<file path="src/rtl/program_loader_pkg.sv">
// Shared CPU definitions for the boot-time program loader: frame constants and FSM state codes.
package program_loader_pkg;

    localparam logic [7:0] START_BYTE = 8'hA5;
    localparam int         MAX_WORDS  = 4096;

    localparam logic [3:0] ST_IDLE    = 4'd0;
    localparam logic [3:0] ST_LEN_HI  = 4'd1;
    localparam logic [3:0] ST_LEN_LO  = 4'd2;
    localparam logic [3:0] ST_DATA_HI = 4'd3;
    localparam logic [3:0] ST_DATA_LO = 4'd4;
    localparam logic [3:0] ST_WRITE   = 4'd5;
    localparam logic [3:0] ST_CHECK   = 4'd6;
    localparam logic [3:0] ST_DONE    = 4'd7;
    localparam logic [3:0] ST_ERROR   = 4'd8;

endpackage

</file>
<file path="src/rtl/program_loader.sv">
// Receives a framed byte stream (A5, len_hi, len_lo, words..., xor checksum), writes the
// words into instruction memory and releases the CPU only once the checksum verifies.
module program_loader
    import program_loader_pkg::*;
(
    input  logic        clk,
    input  logic        reset,
    input  logic        rx_valid,
    input  logic [7:0]  rx_data,
    output logic        rx_ready,
    output logic        imem_we,
    output logic [11:0] imem_addr,
    output logic [15:0] imem_wdata,
    output logic        cpu_enable,
    output logic        load_done,
    output logic        load_error,
    output logic [3:0]  fsm_state
);

    localparam logic [15:0] MAX_COUNT = 16'(MAX_WORDS);

    // Handshake: a byte moves only on a rising edge where rx_valid && rx_ready;
    // rx_ready is low solely in the WRITE cycle, so a held rx_valid simply stalls one cycle.
    logic [3:0]  state;
    logic [15:0] word_count;
    logic [11:0] word_index;
    logic [7:0]  data_hi;
    logic [7:0]  checksum;
    logic        accept;
    logic [15:0] len_next;
    logic [15:0] last_index;

    assign accept     = rx_valid && rx_ready;
    assign len_next   = {word_count[15:8], rx_data};
    assign last_index = word_count - 16'd1;

    assign rx_ready   = (state != ST_WRITE);
    assign imem_we    = (state == ST_WRITE);
    assign cpu_enable = (state == ST_DONE);
    assign load_done  = (state == ST_DONE);
    assign load_error = (state == ST_ERROR);
    assign fsm_state  = state;

    // imem_addr/imem_wdata are loaded only on entry to WRITE so they never move while imem_we is low.
    always_ff @(posedge clk) begin
        if (reset) begin
            state      <= ST_IDLE;
            word_count <= '0;
            word_index <= '0;
            data_hi    <= '0;
            checksum   <= '0;
            imem_addr  <= '0;
            imem_wdata <= '0;
        end else begin
            case (state)
                ST_IDLE, ST_DONE, ST_ERROR: begin
                    if (accept && rx_data == START_BYTE) begin
                        state      <= ST_LEN_HI;
                        word_index <= '0;
                        checksum   <= '0;
                    end
                end
                ST_LEN_HI: begin
                    if (accept) begin
                        word_count <= {rx_data, 8'h00};
                        state      <= ST_LEN_LO;
                    end
                end
                ST_LEN_LO: begin
                    if (accept) begin
                        word_count <= len_next;
                        if (len_next == 16'd0 || len_next > MAX_COUNT) state <= ST_ERROR;
                        else                                          state <= ST_DATA_HI;
                    end
                end
                ST_DATA_HI: begin
                    if (accept) begin
                        data_hi  <= rx_data;
                        checksum <= checksum ^ rx_data;
                        state    <= ST_DATA_LO;
                    end
                end
                ST_DATA_LO: begin
                    if (accept) begin
                        imem_wdata <= {data_hi, rx_data};
                        imem_addr  <= word_index;
                        checksum   <= checksum ^ rx_data;
                        state      <= ST_WRITE;
                    end
                end
                ST_WRITE: begin
                    // The index stops at count-1, so a full 4096-word image ends at 12'hFFF without wrapping.
                    if ({4'd0, word_index} == last_index) begin
                        state <= ST_CHECK;
                    end else begin
                        word_index <= word_index + 12'd1;
                        state      <= ST_DATA_HI;
                    end
                end
                ST_CHECK: begin
                    if (accept) state <= (rx_data == checksum) ? ST_DONE : ST_ERROR;
                end
                default: state <= ST_IDLE;
            endcase
        end
    end

endmodule

</file>
<file path="config.mk">
export PLATFORM = ihp-sg13g2
export DESIGN_NAME = program_loader
export DESIGN_NICKNAME = d
export VERILOG_FILES = /design/src/rtl/program_loader_pkg.sv /design/src/rtl/program_loader.sv
export SDC_FILE = /design/constraint.sdc
export NUM_CORES = 1
export LEC_CHECK = 0
export BUFFER_PORTS_ARGS = -buffer_cell sg13g2_buf_4
export CAP_MARGIN = 5
export CORE_MARGIN = 18
export CORE_UTILIZATION = 30
export CTS_CLUSTER_DIAMETER = 120
export DETAILED_ROUTE_END_ITERATION = 16
export GPL_TIMING_DRIVEN = 0
export PLACE_DENSITY_LB_ADDON = 0.05
export SETUP_SLACK_MARGIN = 0.15
export SKIP_CTS_REPAIR_TIMING = 1
export SYNTH_ARGS = -nofsm -noshare
export SYNTH_HDL_FRONTEND = slang
export SYNTH_SLANG_ARGS = --single-unit
</file>
<file path="constraint.sdc">
create_clock -name clk -period 2.65 [get_ports clk]
set_input_delay 0.1325 -clock clk [delete_from_list [all_inputs] [get_ports clk]]
set_output_delay 0.1325 -clock clk [all_outputs]
set_load 0.02 [all_outputs]
</file>
# Yosys cells after proc, flatten, opt, wreduce, memory -nomap -nowiden
# Cells that the tools add are included.
# word_totals
regBits,76
latchBits,0
ramBits,0
mem_bits_ro,0
in_bits,11
out_inout_bits,37
elab_cells,69
mem_count,0
# classes
n_addsub,2
multipliers,0
n_div,0
n_lt_le_gt_ge,1
eq_ne,20
shift,0
n_mux,19
bitwise_logic,2
n_reduce_logical,17
# op_table
op,n
$mux W4,8
$pmux W16 S2,1
$pmux W4 S7,1
$mux W12,2
$mux W8,3
$pmux W12 S2,1
$eq A12 B16 Y1,1
$eq A4 B3 Y1 const B,4
$gt A16 B13 Y1 const B,1
$logic_not A16 Y1,1
$mux W16,1
$pmux W8 S2,1
$sub A16 B1 Y16 const B,1
$ne A2 B2 Y1 const B,7
$add A12 B1 Y12 const B,1
$reduce_and A3 Y1,4
$eq A4 B2 Y1 const B,2
$eq A8 B8 Y1,1
$eq A8 B8 Y1 const B,1
$xor A8 B8 Y8,1
$reduce_and A6 Y1,1
$reduce_bool A2 Y1,3
$eq A4 B1 Y1 const B,1
$eq A4 B4 Y1 const B,1
10 further kinds,12

# Depth between registers and ports, before layout
# Gate-level depths: netlist (run 1).
# logic_depth
depth_word,5
mapped_depth,11
ltp_nobuf,7

# Worst setup path after synthesis (run 1)
# No wires, ideal clock.
# synth_path
path_kind,register to register
startpoint,"register state[0], in the netlist fsm_state[0]"
endpoint,register word_index[11]
arrival_ns,1.363
slack_ns,1.170
stages_incl_launch_ff,9
period_less_slack_ns,1.480
cell_sequence,dfrbpq_1 buf_2 nor2b_2 nand2_1 inv_1 nand2b_1 or3_1 o21ai_1 a21o_1
# synth_via
elab_chain_len,5
# synth_lines
element,line,source
from (decl),program_loader.sv:24,logic [3:0] state;
from (signal assigned),program_loader.sv:101,if (accept) state <= (rx_data == checksum) ? ST_DONE : ST_ERROR;
$ne A4 B3 Y1,program_loader.sv:37,assign rx_ready = (state != ST_WRITE);
net rx_ready,program_loader.sv:10,"output logic rx_ready,"
$logic_and A1 B1 Y1,program_loader.sv:33,assign accept = rx_valid && rx_ready;
$logic_and A1 B1 Y1,program_loader.sv:57,if (accept && rx_data == START_BYTE) begin
$ne A2 B2 Y1 (no source line),-,
$reduce_and A3 Y1 (no source line),-,
to (signal assigned),program_loader.sv:96,word_index <= word_index + 12'd1;
to (decl),program_loader.sv:26,logic [11:0] word_index;
# The timed path passes the listed nets, and every way through them passes these cells.
# A chain may end at the register's enable or synchronous reset.

# Final worst setup path (run 1)
# layout_path
startpoint,register word_index[4]
endpoint,register word_index[7]
# layout_via
elab_chain_len,3
# layout_lines
element,line
$add A12 B1 Y12 or $eq A12 B16 Y1 (tied branches),"program_loader.sv:96, program_loader.sv:93"
$mux W12 or $ne A2 B2 Y1 (tied branches),-
$pmux W12 S2 or $reduce_and A3 Y1 (tied branches),-
# Parallel ways exist; a longest one is shown, timed or not. The select of a mux whose other input is x is not followed.

==> impl_metrics.json, run 1 <==
{
  "hp-class": "in2reg",
  "p_sw_frac": 0.2028,
  "ioPinCount": 48,
  "fmax_mhz": 493.5,
  "cts_sinks": 76,
  "cts.clk_slew.worst_paths_ps": 30,
  "synth_flop_cell": "dfrbpq_1",
  "coreArea_um2": 25760,
  "grt_max_degree": 17,
  "ant_nets": 0,
  "taps": 0,
  "insertion_delay_ps": 300,
  "setup-tns-final_ps": 0,
  "p_leak_nw": 1037,
  "ff2ff_path_depth": 11,
  "p_per_area_nw_per_um2": 337.7,
  "drive_above_1_share": 0.1155,
  "finalCritPeriodShare": 0.7646,
  "layout.cells.most_common_list": "dfrbpq_1, tiehi, nand2_1, buf_1",
  "power_frac_seq": 0.483,
  "yosys_warnings": 1,
  "postPlaceCellArea_um2": 9210,
  "status": "finished, violations left",
  "clock_skew_ps": 3.463,
  "route.detailed.drc": 0,
  "hold_depth": 3,
  "track_usage": 0.06293,
  "synth.distinct_cells": 36,
  "power_frac_clock": 0.388,
  "start_kind": "flop",
  "cts_tree": "done",
  "rows": 42,
  "hpwl_mm": 13.62,
  "grt_overflow_total": 0,
  "p_int_w": 0.002686,
  "period_needed_ps": 2026,
  "switchingPower_w": 0.0006835,
  "cts_buffers": 17,
  "critical_path_required_ps": 2830,
  "cp-end-kind": "flop",
  "initial_core_util": 0.3077,
  "synth_top_cell_by_area": "dfrbpq_1",
  "via_per_inst": 5.672,
  "rsz0062_at_grt": "no",
  "dr.pass1.iters": 4,
  "die-area_um2": 39420,
  "htree_levels": 4,
  "num_vias": 3732,
  "area_growth_pct": 25.94,
  "drv_fanout": 1,
  "yosysSeqAreaShare": 0.4698,
  "clockBufferDepth": 2,
  "setup_viol": 0,
  "synth.avg_cell_area_um2": 15.95,
  "netlist_instances": 497,
  "antenna_found_initial": 0,
  "numPortBuffers": 37,
  "failed_checks": "max-fanout violations",
  "hold-worst-slack_ps": 40.22,
  "worst_pin_slew_ps": 350.2,
  "die_h_um": 198.5,
  "drt-initial-drc-count": 164,
  "ir_drop_mv": 4.025,
  "drv_cap": 0,
  "synthDominantCellAreaShare": 0.4698,
  "combPwrFrac": 0.129,
  "synth_area_um2": 7925,
  "die_w_um": 198.5,
  "synth-seq-cells": 76,
  "grt_pass1_vias": 3909,
  "path_class": "reg2reg",
  "nets": 667,
  "slew_viol_final": 0,
  "wl_mm": 17.75,
  "worstPathMaxFanout": 8,
  "wl_per_cell_um": 26.98,
  "max_slew_margin": 0.8603,
  "hold_violations": 0,
  "grt_first_pass_wirelength_mm": 27.32,
  "synthTopCellsByArea": "dfrbpq_1, nand2_1, mux2_1",
  "final_cell_area_um2": 9981,
  "diodes": 0,
  "finalPower_w": 0.003370,
  "cp.arrival_ps": 2210,
  "clock-root-buffer": "buf_8",
  "gp_congestion": 0.4831
}
==> sequential cells by signal (all words and copies together) (netlist names) <==
signal      flops
fsm_state       4
word_index     12
data_hi         8
imem_addr      12
checksum        8
word_count     16
imem_wdata     16
==> path summary, 6_finish.rpt <==
kind              slack, ps             end          start
setup / recovery        620   word_index[7]  word_index[4]
hold / removal           40   imem_wdata[2]     rx_data[2]
setup reg to reg        620   word_index[7]  word_index[4]
hold reg to reg         290  imem_wdata[15]     data_hi[7]
==> synth_stat cells (all sizes together) (9+ instances only) <==
master and instances:
mux2 25, a21oi 42, o21ai 30, nand2b 16, or3 9, or2 9
buf 53, nor2 27, nand4 9, nand3 20, a21o 12, a22oi 11
nor2b 24, xnor2 15, dfrbpq 76, nand2 72
==> power by group through the flow <==
stage | combinational, W | sequential [W] | clock, W
after floorplan | 0.000283 | 0.00165 | 0
after global placement | 0.000412 | 0.00164 | 0
after detailed placement | 0.000435 | 0.00164 | 0
after CTS | 0.000437 | 0.00163 | 0.00134
after global routing | 0.000486 | 0.00163 | 0.00138
final | 0.000434 | 0.00163 | 0.00131
==> area by class of cell <==
cell class / count / area [µm²]
clock inverters: 4 / 21.77
repair buffers: 65 / 740.3
plain buffers: 53 / 517.1
inverters: 8 / 43.55
tie cells: 76 / 551.6
multi-input cells: 359 / 3634
flip-flops and latches: 76 / 3723
fillers: 1650 / 15780
clock buffers: 17 / 749.3
==> logic make-up (layout without fill, tap and decap cells) <==
group           count (synthesis)  count (layout)  share of synthesized area
compound gates                 97              97                     0.1211
mux                            25              25                    0.05724
buf+inv                        61             147                    0.07075
flops                          76              76                     0.4698
simple gates                  219             219                     0.2473
other cells                     1              76                  0.0009158
xor+xnor                       18              18                    0.03297
==> layer usage <==
metal | wire length (µm) | vias up | GRT usage | share of wire
Metal1 | - | 1995 | - | -
Metal2 | 9352 | 1675 | 0.1523 | 0.53
Metal3 | 7997 | 58 | 0.1027 | 0.45
Metal4 | 397 | 4 | 0.002137 | 0.022
Metal5 | 6 | - | 0 | 0.00034
==> critical path, stage by stage, from the launching register on <==
cell,delay [ps]
dfrbpq_1,170
buf_4,80
buf_1,160
xnor2_1,120
xnor2_1,100
nor4_1,190
and4_1,190
nand4_1,310
a21oi_2,170
buf_8,100
buf_1,150
a21o_1,150
==> per-stage QoR <==
| stage | util | worst slack (ps) | std cells |
|---|---|---|---|
| floorplan | - | 1170 | 572 |
| global placement | 0.3497 | 856.6 | 609 |
| detailed placement | 0.3576 | 597.0 | 637 |
| CTS | 0.3875 | 578.3 | 658 |
| global route | 0.3875 | 400.7 | 658 |
| finish | 0.3875 | 623.7 | 658 |
Power figures use the tool's default switching activity.
==> run 2: changes to the inputs <==
Clock period 2.65 ns to 1.9 ns, I/O delays scaled along.
==> impl_metrics.json, run 2 (synthesis gave the netlist of run 1 again) <==
{
  "wl_mm": 17.88,
  "ant_nets": 0,
  "grt_overflow_total": 0,
  "wl_metal3_mm": 8.005,
  "rows": 42,
  "period_needed_ps": 1666,
  "antenna_found_initial": 0,
  "fmax_mhz": 600.1,
  "routedLengthmetal2_mm": 9.464,
  "grt_max_degree": 17,
  "layout.cells.most_common_list": "tiehi, dfrbpq_1, nand2_1, buf_1, buf_4",
  "hold-worst-slack_ps": 26.75,
  "finalCritPeriodShare": 0.8771,
  "numPortBuffers": 37,
  "critical_path_required_ps": 2080,
  "final_cell_area_um2": 10180,
  "insertion_delay_ps": 300,
  "die_w_um": 198.5,
  "p_sw_frac": 0.2020,
  "die-area_um2": 39420,
  "setup_viol": 0,
  "max_slew_margin": 0.8852,
  "p_int_w": 0.003806,
  "failed_checks": "max-fanout violations",
  "dr.pass1.iters": 4,
  "clock-root-buffer": "buf_8",
  "hpwl_mm": 13.62,
  "route.detailed.drc": 0,
  "clockBufferDepth": 2,
  "hold_violations": 0,
  "wl_metal4_um": 403,
  "ir_drop_mv": 5.613,
  "worst_pin_slew_ps": 287.8,
  "track_usage": 0.06293,
  "rsz0062_at_grt": "yes",
  "grt_first_pass_wirelength_mm": 27.32,
  "path_class": "reg2reg",
  "status": "finished, violations left",
  "p_leak_nw": 1028,
  "cts_sinks": 76,
  "cts_tree": "done",
  "setup-tns-final_ps": 0,
  "die_h_um": 198.5,
  "cts.clk_slew.worst_paths_ps": 30,
  "diodes": 0,
  "grt_pass1_vias": 3909,
  "power_frac_seq": 0.476,
  "cp-end-kind": "flop",
  "reg_top3": "imem_wdata x16, word_count x16",
  "taps": 0,
  "power_frac_clock": 0.382,
  "coreArea_um2": 25760,
  "area_growth_pct": 28.39,
  "multi_input_comb_area_um2": 3667,
  "drive_above_1_share": 0.1465,
  "ioPinCount": 48,
  "postPlaceCellArea_um2": 9210,
  "fillCellCount": 1646,
  "num_vias": 3767,
  "cts_buffers": 17,
  "drv_fanout": 1,
  "initial_core_util": 0.3077,
  "htree_levels": 4,
  "gp_congestion": 0.4831,
  "combPwrFrac": 0.142,
  "hp-class": "in2reg",
  "drv_cap": 0,
  "layout_commonest_cell": "tiehi",
  "p_per_area_nw_per_um2": 468.8,
  "worstPathMaxFanout": 8,
  "wl_per_cell_um": 26.73,
  "nets": 678,
  "switchingPower_w": 0.0009635,
  "final_util": 0.3950,
  "cp.arrival_ps": 1850,
  "slew_viol_final": 0,
  "start_kind": "flop",
  "drt-initial-drc-count": 145,
  "via_per_inst": 5.631,
  "clock_skew_ps": 3.849,
  "regArea_um2": 3727
}
## run 2: cell count changes in the layout (fill, tap and decap cells not counted), sizes merged
cell,previous run,this run
buf,135,145
dlygate4sd3,0,1
## run 2: per-layer routing
metal,global-route usage,part of all wire,up-vias
Metal1,-,-,2016
Metal2,0.1523,0.53,1690
Metal3,0.1027,0.45,57
Metal4,0.002137,0.023,4
Metal5,0,0.00039,-
## run 2: worst paths after layout
path	start	to	slack [ps]	cells past startpoint
max	word_count[0]	word_index[3]	230	10
min	rx_data[0]	imem_wdata[0]	30	3
max reg2reg	word_count[0]	word_index[3]	230	10
min reg2reg	data_hi[7]	imem_wdata[15]	290	2
## run 2: area by class of cell
cell class / instances / area share
sequential: 76 / 0.3663
multi-input combinational: 359 / 0.3604
timing repair buffer: 76 / 0.08666
clock buffer: 17 / 0.07364
tie: 76 / 0.05421
buffer: 53 / 0.05242
inverter: 8 / 0.004280
clock inverter: 4 / 0.002140
## run 2: stage by stage
stage	setup WS (ps)	total power, W	instances
after floorplan	419.9	0.002692	572
after global placement	106.6	0.002864	609
after detailed placement	-153.0	0.002897	637
after CTS	-171.7	0.004744	658
after global routing	144.9	0.004957	669
final	233.6	0.004771	669
## run 2: critical path: stages, from the launching register on
cell and delay (ps):
dfrbpq_1 200, buf_16 90, or3_1 180, or3_1 170
mux2_1 120, o21ai_1 120, and4_2 250, buf_8 90
buf_2 130, o21ai_1 100, a21o_1 110
## run 2: power by group through the flow
stage | Combinational [W] | Clock (W) | Sequential, W
after floorplan | 0.000395 | 0 | 0.00230
after global placement | 0.000575 | 0 | 0.00229
after detailed placement | 0.000606 | 0 | 0.00229
after CTS | 0.000610 | 0.00186 | 0.00227
after global routing | 0.000752 | 0.00193 | 0.00227
final | 0.000676 | 0.00182 | 0.00227
==> run 3: changes to the inputs <==
Clock period 1.9 ns to 2 ns, I/O delays scaled along.
==> impl_metrics.json, run 3 (synthesis gave the netlist of run 1 again) <==
{
  "status": "finished, violations left",
  "failed_checks": "max-fanout violations",
  "reg2reg_slack_ps": 260,
  "drive_above_1_share": 0.1355,
  "initial_core_util": 0.3077,
  "grt_first_pass_wirelength_mm": 27.32,
  "cts_sinks": 76,
  "hpwl_mm": 13.62,
  "clock-root-buffer": "buf_8",
  "ir_drop_mv": 5.330,
  "clock_skew_ps": 3.851,
  "area_growth_pct": 27.36,
  "via_per_inst": 5.610,
  "ant_nets": 0,
  "gp_congestion": 0.4831,
  "drt-initial-drc-count": 148,
  "min_from": "rx_data[0]",
  "p_per_area_nw_per_um2": 444.5,
  "finalPower_w": 0.004486,
  "cts.clk_slew.worst_paths_ps": 30,
  "reg2reg_from": "word_count[3]",
  "drv_cap": 0,
  "cp-end-kind": "flop",
  "num_vias": 3725,
  "worstPathMaxFanout": 8,
  "multi_input_comb_area_um2": 3663,
  "reg_top3": "imem_wdata x16, word_count x16",
  "nets": 673,
  "diodes": 0,
  "critical_path_required_ps": 2180,
  "period_needed_ps": 1740,
  "layout.cells.most_common_list": "dfrbpq_1, tiehi, nand2_1, buf_1, buf_4",
  "max_slew_margin": 0.8866,
  "die_w_um": 198.5,
  "coreArea_um2": 25760,
  "grt_pass1_vias": 3909,
  "hold_depth": 3,
  "wl_per_cell_um": 26.82,
  "worst_pin_slew_ps": 284.4,
  "grt_max_degree": 17,
  "wl_mm": 17.81,
  "fmax_mhz": 574.8,
  "path_class": "reg2reg",
  "cp.arrival_ps": 1920,
  "ff2ff_path_depth": 9,
  "start_kind": "flop",
  "track_usage": 0.06293,
  "hold-path-endpoint": "imem_wdata[0]",
  "dr.pass1.iters": 4,
  "regArea_um2": 3723,
  "setup-tns-final_ps": 0,
  "ioPinCount": 48,
  "rsz0062_at_grt": "no",
  "cts_tree": "done",
  "die_h_um": 198.5,
  "fillCellCount": 1650,
  "postPlaceCellArea_um2": 9210,
  "grt_overflow_total": 0,
  "die-area_um2": 39420,
  "hold_violations": 0,
  "taps": 0,
  "timing.rr.end": "word_index[3]",
  "route.detailed.drc": 0,
  "htree_levels": 4,
  "p_leak_nw": 1031,
  "rows": 42,
  "clockBufferDepth": 2,
  "hp-class": "in2reg",
  "antenna_found_initial": 0,
  "numPortBuffers": 37,
  "setup_viol": 0,
  "slew_viol_final": 0,
  "insertion_delay_ps": 300,
  "cts_buffers": 17,
  "final_util": 0.3919,
  "final_cell_area_um2": 10090,
  "finalCritPeriodShare": 0.8699,
  "drv_fanout": 1
}
[run 3: cell count changes in the layout (fill, tap and decap cells not counted), sizes merged]
cell  delta
buf      -5
[run 3: power breakdown]
part	internal, W	switching [W]
Combinational	0.000246	0.000350
Clock	0.00120	0.000530
Sequential	0.00213	0.0000280
[run 3: worst max-delay path, cell delays in order (launching register included)]
cell,delay (ps)
dfrbpq_1,220
nor4_2,250
nand3_1,180
mux2_1,170
a22oi_1,100
and4_2,260
buf_8,100
buf_2,130
o21ai_1,100
a21o_1,110
[run 3: layer usage]
| metal | GRT usage | wire, µm | vias up |
|---|---|---|---|
| Metal1 | - | - | 2008 |
| Metal2 | 0.1523 | 9489 | 1659 |
| Metal3 | 0.1027 | 7995 | 54 |
| Metal4 | 0.002137 | 317 | 4 |
| Metal5 | 0 | 7 | - |
[run 3: layout make-up]
type	count	area share
Timing Repair Buffer	71	0.08161
Tie cell	76	0.05465
Sequential cell	76	0.3689
Clock inverter	4	0.002157
Buffer	53	0.05123
Inverter	8	0.004314
Clock buffer	17	0.07424
Multi-Input combinational cell	359	0.3629
[run 3: worst max-delay path by stage]
| stage | startpoint | endpoint | depth (start not counted) |
|---|---|---|---|
| finish | word_count[3] | word_index[3] | 9 |
| global route | word_index[0] | word_index[11] | 10 |
| CTS | word_index[4] | word_index[7] | 11 |
| detailed placement | word_index[4] | word_index[7] | 11 |
| global placement | word_count[3] | word_index[10] | 8 |
| floorplan | fsm_state[0] | word_index[11] | 8 |
[run 3: per-stage QoR]
stage | setup slack, ps | hold slack (ps) | std cells
6_report | 260.2 | 32.07 | 664
5_1_grt | 136.8 | 17.07 | 664
4_1_cts | -71.65 | -3.108 | 658
3_5_place_dp | -53.02 | 293.7 | 637
3_3_place_gp | 206.6 | 290.3 | 609
2_1_floorplan | 519.9 | 273.1 | 572
